--- config.mk ---
export PLATFORM = asap7
export DESIGN_NAME = rename_register_file_flat
export DESIGN_NICKNAME = d
export VERILOG_FILES = /design/src/rtl/rename_register_file_pkg.sv /design/src/rtl/rename_register_file_if.sv /design/src/rtl/rename_register_file.sv /design/src/flat_wrapper.sv
export SDC_FILE = /design/constraint.sdc
export NUM_CORES = 2
export LEC_CHECK = 0
export BUFFER_PORTS_ARGS = -buffer_cell BUFx2_ASAP7_75t_R
export CORE_AREA = 1.2 1.2 43.6 43.8
export CORNER = BC
export CTS_CLUSTER_DIAMETER = 50
export DETAILED_ROUTE_END_ITERATION = 8
export DIE_AREA = 0 0 44.8 45
export PLACE_DENSITY = 0.79
export SETUP_SLACK_MARGIN = 30.0
export SYNTH_ARGS = -nofsm -noshare
export SYNTH_HDL_FRONTEND = slang
export SYNTH_SLANG_ARGS = --single-unit
--- constraint.sdc ---
# times in ps, capacitances in fF
create_clock -name clk -period 365 [get_ports clk]
set_input_delay 18.25 -clock clk [delete_from_list [all_inputs] [get_ports clk]]
set_output_delay 18.25 -clock clk [all_outputs]
set_load 1 [all_outputs]
--- src/rtl/rename_register_file_pkg.sv ---
// Shared header for the ROB / decoder / rename register file.
// Holds the common word, register-index and ROB-tag widths, plus the NULL_TAG and ZERO_WORD constants.
package rename_register_file_pkg;

    localparam int WORD_WIDTH      = 32;
    localparam int REG_INDEX_WIDTH = 5;
    localparam int ROB_TAG_WIDTH   = 4;

    localparam logic [ROB_TAG_WIDTH-1:0] NULL_TAG  = '0;
    localparam logic [WORD_WIDTH-1:0]    ZERO_WORD = '0;

    typedef logic [WORD_WIDTH-1:0]      word_t;
    typedef logic [REG_INDEX_WIDTH-1:0] reg_idx_t;

endpackage

--- src/rtl/rename_register_file_if.sv ---
// Decoder, ROB-commit and rollback signals seen by the rename register file.
// The master modport belongs to the ROB/decoder side; the slave modport belongs to the register file.
interface rename_register_file_if
    import rename_register_file_pkg::*;
#(
    parameter int ROB_TAG_W = ROB_TAG_WIDTH
);
    logic                 rollback_in;

    logic                 dec_issue_in;
    reg_idx_t             dec_rd_in;
    logic [ROB_TAG_W-1:0] dec_tag_in;
    reg_idx_t             dec_rs1_in;
    reg_idx_t             dec_rs2_in;
    word_t                dec_Vj_out;
    word_t                dec_Vk_out;
    logic [ROB_TAG_W-1:0] dec_Qj_out;
    logic [ROB_TAG_W-1:0] dec_Qk_out;

    logic                 commit_rf_signal_in;
    logic [ROB_TAG_W-1:0] commit_tag_in;
    word_t                commit_data_in;
    reg_idx_t             commit_target_in;

    modport master (
        output rollback_in,
        output dec_issue_in, dec_rd_in, dec_tag_in, dec_rs1_in, dec_rs2_in,
        input  dec_Vj_out, dec_Vk_out, dec_Qj_out, dec_Qk_out,
        output commit_rf_signal_in, commit_tag_in, commit_data_in, commit_target_in
    );

    modport slave (
        input  rollback_in,
        input  dec_issue_in, dec_rd_in, dec_tag_in, dec_rs1_in, dec_rs2_in,
        output dec_Vj_out, dec_Vk_out, dec_Qj_out, dec_Qk_out,
        input  commit_rf_signal_in, commit_tag_in, commit_data_in, commit_target_in
    );

endinterface

--- src/rtl/rename_register_file.sv ---
// Architectural register file with per-register producer tags for Tomasulo-style renaming.
// Reads are combinational, with a bypass for a commit in the same cycle. Writes take effect on the next rising clk edge.
module rename_register_file
    import rename_register_file_pkg::*;
#(
    parameter int ROB_TAG_W = ROB_TAG_WIDTH,
    parameter int REG_NUM   = 32
) (
    input  logic                  clk,
    input  logic                  rst_n,
    rename_register_file_if.slave rf
);

    localparam int                   RD_W   = WORD_WIDTH + ROB_TAG_W;
    localparam logic [ROB_TAG_W-1:0] NULL_Q = ROB_TAG_W'(NULL_TAG);

    word_t                value [REG_NUM];
    logic [ROB_TAG_W-1:0] qi    [REG_NUM];

    // A commit bypasses into the read only if it is still the newest producer of that register.
    function automatic logic [RD_W-1:0] read_port(
        input reg_idx_t             rs,
        input word_t                cur_v,
        input logic [ROB_TAG_W-1:0] cur_q,
        input logic                 cm_vld,
        input reg_idx_t             cm_tgt,
        input logic [ROB_TAG_W-1:0] cm_tag,
        input word_t                cm_data
    );
        logic [RD_W-1:0] res;
        if (rs == '0)
            res = {ZERO_WORD, NULL_Q};
        else if (cm_vld && cm_tgt == rs && cm_tag == cur_q)
            res = {cm_data, NULL_Q};
        else
            res = {cur_v, cur_q};
        return res;
    endfunction

    reg_idx_t             rs_idx [2];
    word_t                rd_v   [2];
    logic [ROB_TAG_W-1:0] rd_q   [2];

    assign rs_idx[0] = rf.dec_rs1_in;
    assign rs_idx[1] = rf.dec_rs2_in;

    for (genvar p = 0; p < 2; p++) begin : g_rd
        assign {rd_v[p], rd_q[p]} = read_port(rs_idx[p], value[rs_idx[p]], qi[rs_idx[p]],
                                              rf.commit_rf_signal_in, rf.commit_target_in,
                                              rf.commit_tag_in, rf.commit_data_in);
    end

    assign rf.dec_Vj_out = rd_v[0];
    assign rf.dec_Qj_out = rd_q[0];
    assign rf.dec_Vk_out = rd_v[1];
    assign rf.dec_Qk_out = rd_q[1];

    logic issue_ok;
    assign issue_ok = rf.dec_issue_in && !rf.rollback_in;

    // Entry 0 is written only by reset, so x0 stays zero with no producer tag.
    always_ff @(posedge clk or negedge rst_n) begin
        if (!rst_n) begin
            for (int r = 0; r < REG_NUM; r++) begin
                value[r] <= ZERO_WORD;
                qi[r]    <= NULL_Q;
            end
        end else begin
            for (int r = 1; r < REG_NUM; r++) begin
                if (rf.commit_rf_signal_in && rf.commit_target_in == REG_INDEX_WIDTH'(r))
                    value[r] <= rf.commit_data_in;

                // Priority order: rollback, then a new rename, then clearing the tag of a matching commit.
                if (rf.rollback_in)
                    qi[r] <= NULL_Q;
                else if (issue_ok && rf.dec_rd_in == REG_INDEX_WIDTH'(r))
                    qi[r] <= rf.dec_tag_in;
                else if (rf.commit_rf_signal_in && rf.commit_target_in == REG_INDEX_WIDTH'(r)
                         && qi[r] == rf.commit_tag_in)
                    qi[r] <= NULL_Q;
            end
        end
    end

endmodule
--- src/flat_wrapper.sv ---
// flat-port wrapper written by rule: the top's interface ports become plain ports
module rename_register_file_flat import rename_register_file_pkg::*;
#(
    parameter int ROB_TAG_W = ROB_TAG_WIDTH,
    parameter int REG_NUM   = 32
)
  (clk, rst_n, rf_rollback_in, rf_dec_issue_in, rf_dec_rd_in, rf_dec_tag_in, rf_dec_rs1_in, rf_dec_rs2_in, rf_dec_Vj_out, rf_dec_Vk_out, rf_dec_Qj_out, rf_dec_Qk_out, rf_commit_rf_signal_in, rf_commit_tag_in, rf_commit_data_in, rf_commit_target_in);
  rename_register_file_if #(.ROB_TAG_W(ROB_TAG_W)) rf_i ();
  input  logic clk;
  input  logic rst_n;
  input wire logic [$bits(rf_i.rollback_in)-1:0] rf_rollback_in;
  input wire logic [$bits(rf_i.dec_issue_in)-1:0] rf_dec_issue_in;
  input wire logic [$bits(rf_i.dec_rd_in)-1:0] rf_dec_rd_in;
  input wire logic [$bits(rf_i.dec_tag_in)-1:0] rf_dec_tag_in;
  input wire logic [$bits(rf_i.dec_rs1_in)-1:0] rf_dec_rs1_in;
  input wire logic [$bits(rf_i.dec_rs2_in)-1:0] rf_dec_rs2_in;
  output wire logic [$bits(rf_i.dec_Vj_out)-1:0] rf_dec_Vj_out;
  output wire logic [$bits(rf_i.dec_Vk_out)-1:0] rf_dec_Vk_out;
  output wire logic [$bits(rf_i.dec_Qj_out)-1:0] rf_dec_Qj_out;
  output wire logic [$bits(rf_i.dec_Qk_out)-1:0] rf_dec_Qk_out;
  input wire logic [$bits(rf_i.commit_rf_signal_in)-1:0] rf_commit_rf_signal_in;
  input wire logic [$bits(rf_i.commit_tag_in)-1:0] rf_commit_tag_in;
  input wire logic [$bits(rf_i.commit_data_in)-1:0] rf_commit_data_in;
  input wire logic [$bits(rf_i.commit_target_in)-1:0] rf_commit_target_in;
  assign rf_i.rollback_in = rf_rollback_in;
  assign rf_i.dec_issue_in = rf_dec_issue_in;
  assign rf_i.dec_rd_in = rf_dec_rd_in;
  assign rf_i.dec_tag_in = rf_dec_tag_in;
  assign rf_i.dec_rs1_in = rf_dec_rs1_in;
  assign rf_i.dec_rs2_in = rf_dec_rs2_in;
  assign rf_dec_Vj_out = rf_i.dec_Vj_out;
  assign rf_dec_Vk_out = rf_i.dec_Vk_out;
  assign rf_dec_Qj_out = rf_i.dec_Qj_out;
  assign rf_dec_Qk_out = rf_i.dec_Qk_out;
  assign rf_i.commit_rf_signal_in = rf_commit_rf_signal_in;
  assign rf_i.commit_tag_in = rf_commit_tag_in;
  assign rf_i.commit_data_in = rf_commit_data_in;
  assign rf_i.commit_target_in = rf_commit_target_in;
  rename_register_file #(.ROB_TAG_W(ROB_TAG_W), .REG_NUM(REG_NUM)) u_core (.clk(clk), .rst_n(rst_n), .rf(rf_i));
endmodule
# Yosys cells after proc, flatten, opt, wreduce, memory -nomap -nowiden
# Index checks and enable logic that the tools add are counted.
# Widths: inputs -> output; s select.
word_totals:
  register_bits: 1116
  latch_bits: 0
  ram_bits: 0
  rom_bits: 0
  inputBits: 65
  output_inout_bits: 72
  wordCells: 404
  memories: 0
classes:
  addsub: 0
  n_mul: 0
  div_mod_pow: 0
  order_cmp: 2
  n_eq_ne: 97
  shifts: 0
  n_mux: 109
  n_bitwise: 2
  n_reduce_logical: 132
op_table:
  columns: ["operator", "n"]
  rows:
  - ["$mux 4", 97]
  - ["$bmux 32 s5", 2]
  - ["$eq 5x5->1 const B", 32]
  - ["$mux 36", 4]
  - ["$eq 4x4->1", 33]
  - ["$mux 32", 4]
  - ["$logic_and 1x1->1", 98]
  - ["$reduce_bool 3->1", 31]
  - ["$eq 5x4->1 const B", 16]
  - ["$bmux 4 s5", 2]
  - ["$eq 5x3->1 const B", 8]
  - ["$eq 5x2->1 const B", 4]
  - ["$ge 6x6->1 const B", 2]
  - ["$not 5->6", 2]
  - ["$eq 5x1->1 const B", 2]
  - ["$eq 5x5->1", 2]
  - ["$logic_not 5->1", 2]
  - ["$logic_not 1->1", 1]

# Depth between registers and ports, before layout
logic_depth:
  ltp_word: 8
  depth_mapped: 13
  ltp_nobuf: 9

# Worst setup path before layout
# No wires, ideal clock.
synth_path:
  path_kind: "input to output"
  start: "input port rf_dec_rs2_in[2]"
  end: "output port rf_dec_Qk_out[0]"
  t_arrival_ps: 280.8
  required_time_ps: 346.8
  setup_slack_ps: 65.9
  cell_stages: 12
  path_buffers: 4
  path_cell_list: "BUFx2 -> BUFx3 -> NOR2x1 -> BUFx2 -> OA211x2 -> AOI22x1 -> AO21x1 -> OA21x2 -> XNOR2x2 -> NAND2x1 -> BUFx2 -> AND2x2"
synth_between:
  elab_chain_cells: 8
  word_cells_on_any_way: 11
  classes_between: "eq/ne: 2; mux: 5; bitwise: 1; reduce/logical: 3"
synth_rtl:
  columns: ["element", "line_no", "text"]
  rows:
  - ["from (decl)", "flat_wrapper.sv:16", "input wire logic [$bits(rf_i.dec_rs2_in)-1:0] rf_dec_rs2_in;"]
  - ["$not 5->6 (implied by the code)", "rename_register_file.sv:48", "assign {rd_v[p], rd_q[p]} = read_port(rs_idx[p], value[rs_idx[p]], qi[rs_idx[p]],"]
  - ["$bmux 4 s5", "rename_register_file.sv:48", null]
  - ["$mux 4 (implied by the code) (2 in series)", "rename_register_file.sv:48", null]
  - ["$eq 4x4->1", "rename_register_file.sv:33", "else if (cm_vld && cm_tgt == rs && cm_tag == cur_q)"]
  - ["$logic_and 1x1->1", "rename_register_file.sv:33", null]
  - ["$mux 36", "rename_register_file.sv:33", null]
  - ["$mux 36 (*)", "rename_register_file.sv:31", "if (rs == '0)"]
  - ["to (decl)", "flat_wrapper.sv:20", "output wire logic [$bits(rf_i.dec_Qk_out)-1:0] rf_dec_Qk_out;"]
# Every way passes the cells marked *; elsewhere a longest branch is shown, timed or not. The select of a mux whose other input is x is not followed.

# Worst setup path in the final report
layout_path:
  start: "register u_core.qi[25] (netlist bit)"
  end: "output port rf_dec_Vk_out[31]"
layout_between:
  elab_chain_cells: 7
layout_rtl:
  columns: ["element", "line_no", "text"]
  rows:
  - ["from (decl)", "rename_register_file.sv:18", "logic [ROB_TAG_W-1:0] qi [REG_NUM];"]
  - ["from (signal, indexed assignment)", "rename_register_file.sv:77", "qi[r] <= rf.dec_tag_in;"]
  - ["$bmux 4 s5", "rename_register_file.sv:48", null]
  - ["$mux 4 (implied by the code) (2 in series)", "rename_register_file.sv:48", null]
  - ["$eq 4x4->1", "rename_register_file.sv:33", null]
  - ["$logic_and 1x1->1", "rename_register_file.sv:33", null]
  - ["$mux 36", "rename_register_file.sv:33", null]
  - ["$mux 36", "rename_register_file.sv:31", null]
  - ["to (decl)", "flat_wrapper.sv:18", "output wire logic [$bits(rf_i.dec_Vk_out)-1:0] rf_dec_Vk_out;"]
# Every way passes these cells. The select of a mux whose other input is x is not followed.

==> impl_metrics.toml <==
[outcome]
status = "complete, but fails checks"
violations = "setup timing"

[place]
place_congestion = 0.644
dp_cells = 9431
placed_area_mm2 = 0.00112
numPortBuffers = 136
dp_hpwl_mm = 21.4

[floorplanning]
die_w_um = 44.8
dieArea_mm2 = 0.00202
core_area_mm2 = 0.00179
die_h_um = 45
row_count = 157
start_util_pct = 59.7
num_io_pins = 137

[clocking]
clock_tree.root_cell = "BUFx8"
clk_pin_slew_ps = 15
cts_max_path_buffers = 3
numClockSinks = 1116
cts_made_buffers = 59
cts_tree = "done"
h-tree-depth = 2
clk_latency_ps = 96

[global_route]
overflow = 0
grt_pass1_wl_mm = 47.1
grt_start_max_net_pins = 89
track_usage_pct = 19.1
grt_pass1_vias = 74404

[worst_setup_path]
arrival_ps = 414
crit_path_max_fanout = 5
setup.worst_path.class = "flip-flop to primary output"
required_ps = 347
end_kind = "primary output"
crit_slowest_cell = "DFFASRHQNx1"
crit_top_cell = "OA211x2"
cp-start-kind = "flip-flop"
critPathTopFamily = "simple AND/OR/NAND/NOR gates"
crit_chain = "BUFx3 -> NAND2x1 -> OA211x2 -> OR3x1 -> AND3x1 -> OA211x2 -> AOI21x1 -> AND5x2 -> NAND2x2 -> BUFx6f -> BUFx6f -> OA211x2 -> BUFx3"
critPathBufInv = 4
max_stage_delay_ps = 54

[power]
leakage_nw = 606
peakVddDrop_mv = 8.62
pwr_density_cell_mw_per_mm2 = 12900
power_mw = 15.0

[yosys]
ys_warn_count = 1
avgSynthCellArea_um2 = 0.129
synth_top_area_share_pct = 39.5
synthTopCellsByArea = "DFFASRHQNx1, OA211x2, AO21x1"
syn_area_mm2 = 0.00107
yosysSeqAreaShare_pct = 39.5
yosysTopAreaCell = "DFFASRHQNx1"
synthCells = 8294
synth_seq_cells = 1116
synth-async-reset-ratio_pct = 100
synth_cell_types = 41
synthFlopType = "DFFASRHQNx1"

[drt]
wl_m3_mm = 15.7
drt_iter0_drc = 3187
wl_mm = 33.5
wl_per_cell_um = 3.44
drtPass1Iterations = 5
drc = 0
wl_m2_mm = 8.72
via_per_inst = 9.07
vias = 88337
ant_nets = 0
dr_wl_m4_mm = 7.59

[timing]
fmax_mhz = 2320
hold_viol_final = 0
finalCritPeriodShare_pct = 118
worst_slack_ps = -66.9
rsz0062_at_grt = "true"
tns_ps = -4208
final-max-slew-violation-count = 0
finalSetupViolCount = 72
max-slew-margin-rel_pct = 15.4
period_needed_ps = 432
finalClockSkew_ps = 12.0
worstMarginPinSlew_ps = 271

[hold_path]
hp-class = "input pin to flip-flop"

[job]
max_cap_violations = 0

[cells_and_area]
fin_nets = 9363
drive_gt1_share_pct = 23.5
final_common_cell = "AO21x1"
n_antenna_cell = 0
stdcell_count = 9739
areaGrowthSynthToFinish_pct = 8.27
fin_area_mm2 = 0.00116
layout_common_cells = "AO21x1, DFFASRHQNx1, TIEHIx1"
final_util_pct = 64.7
[per-stage QoR]
stage	setup slack, ps	hold WS [ps]
after floorplan	65.9	1.35
after global placement	5.85	30.6
after detailed placement	5.23	30.5
after CTS	-61.7	0.0925
after global routing	-75.9	1.11
final	-66.9	6.31
[registers in the layout (all words and copies together) (netlist names)]
name          flops
u_core.qi       124
u_core.value    992
[repair_timing]
item,4_1_cts,5_1_grt
resized for setup,59,37
setup endpoints to repair,72,72
gates cloned,1,6
pin swaps,23,20
setup buffers,21,11
hold buffers,160,0
endpoints found under the hold margin,2092,0
[path summary, 6_finish.rpt]
check                      slack, ps                   from           endpoint  depth (start not counted)
min in group asynchronous         12                  rst_n  u_core.value[821]                          5
max in group asynchronous        143                  rst_n  u_core.value[622]                          7
min reg2reg                       53      u_core.value[264]  u_core.value[264]                          2
max                              -67          u_core.qi[25]  rf_dec_Vk_out[31]                         13
min                                6  rf_commit_data_in[28]  u_core.value[188]                          4
max reg2reg                      178          u_core.qi[88]      u_core.qi[91]                          6
[tightest hold or removal path: stages]
cell and delay, ps:
BUFx2 11, BUFx2 18, BUFx2 34, AO21x1 26
[routing by layer]
metal | track usage (%) | part of all wire (%) | up-vias
M7 | 0.311 | 0.19 | -
M6 | 0.0304 | 0.14 | 16
M5 | 4.49 | 3.9 | 65
M4 | 8.86 | 23 | 928
M3 | 37.8 | 47 | 10376
M2 | 43.1 | 26 | 47682
M1 | - | - | 29270
[cell usage after synthesis, types with 2 or more instances]
library cell	count
OA22x2	4
AND3x1	134
OR3x1	394
AO22x1	81
AOI221x1	18
AO33x2	18
AND4x1	54
AND5x2	2
AOI211x1	19
DFFASRHQNx1	1116
XOR2x2	127
BUFx3	26
AO32x1	67
NAND2x1	956
OR4x1	26
INVx1	653
AOI21x1	7
NOR2x1	1088
OA31x2	2
OA21x2	82
OAI21x1	53
OA211x2	1009
NAND3x1	2
OAI22x1	40
BUFx2	813
AO221x1	55
OR5x1	3
XNOR2x2	15
AOI22x1	4
AO21x1	1285
AND2x2	98
OR2x2	34
[cells by family after synthesis]
family          Yosys count  share of synthesized area [%]
simple gates           2793                           23.0
compound gates         2746                           27.0
buf+inv                1496                           8.46
flops                  1116                           39.5
xor+xnor                142                           2.12
other cells               1                        0.00408
[area by class of cell]
| cell class | count | area (um^2) |
|---|---|---|
| tie cells | 1116 | 48.8 |
| clock inverters | 17 | 2.08 |
| well taps | 393 | 11.5 |
| flip-flops and latches | 1116 | 423 |
| clock buffers | 92 | 23.5 |
| repair buffers | 670 | 64.4 |
| multi-input cells | 5681 | 559 |
| inverters | 654 | 28.8 |
| fillers | 9231 | 634 |
[report_power, final]
group | switching, mW | internal [mW] | leakage, nW | total, mW
Clock | 1.73 | 1.84 | 24.3 | 3.57
Sequential | 1.11 | 5.40 | 133 | 6.51
Combinational | 2.24 | 2.66 | 449 | 4.90
Total | 5.07 | 9.90 | 606 | 15.0
Power figures use the tool's default switching activity.
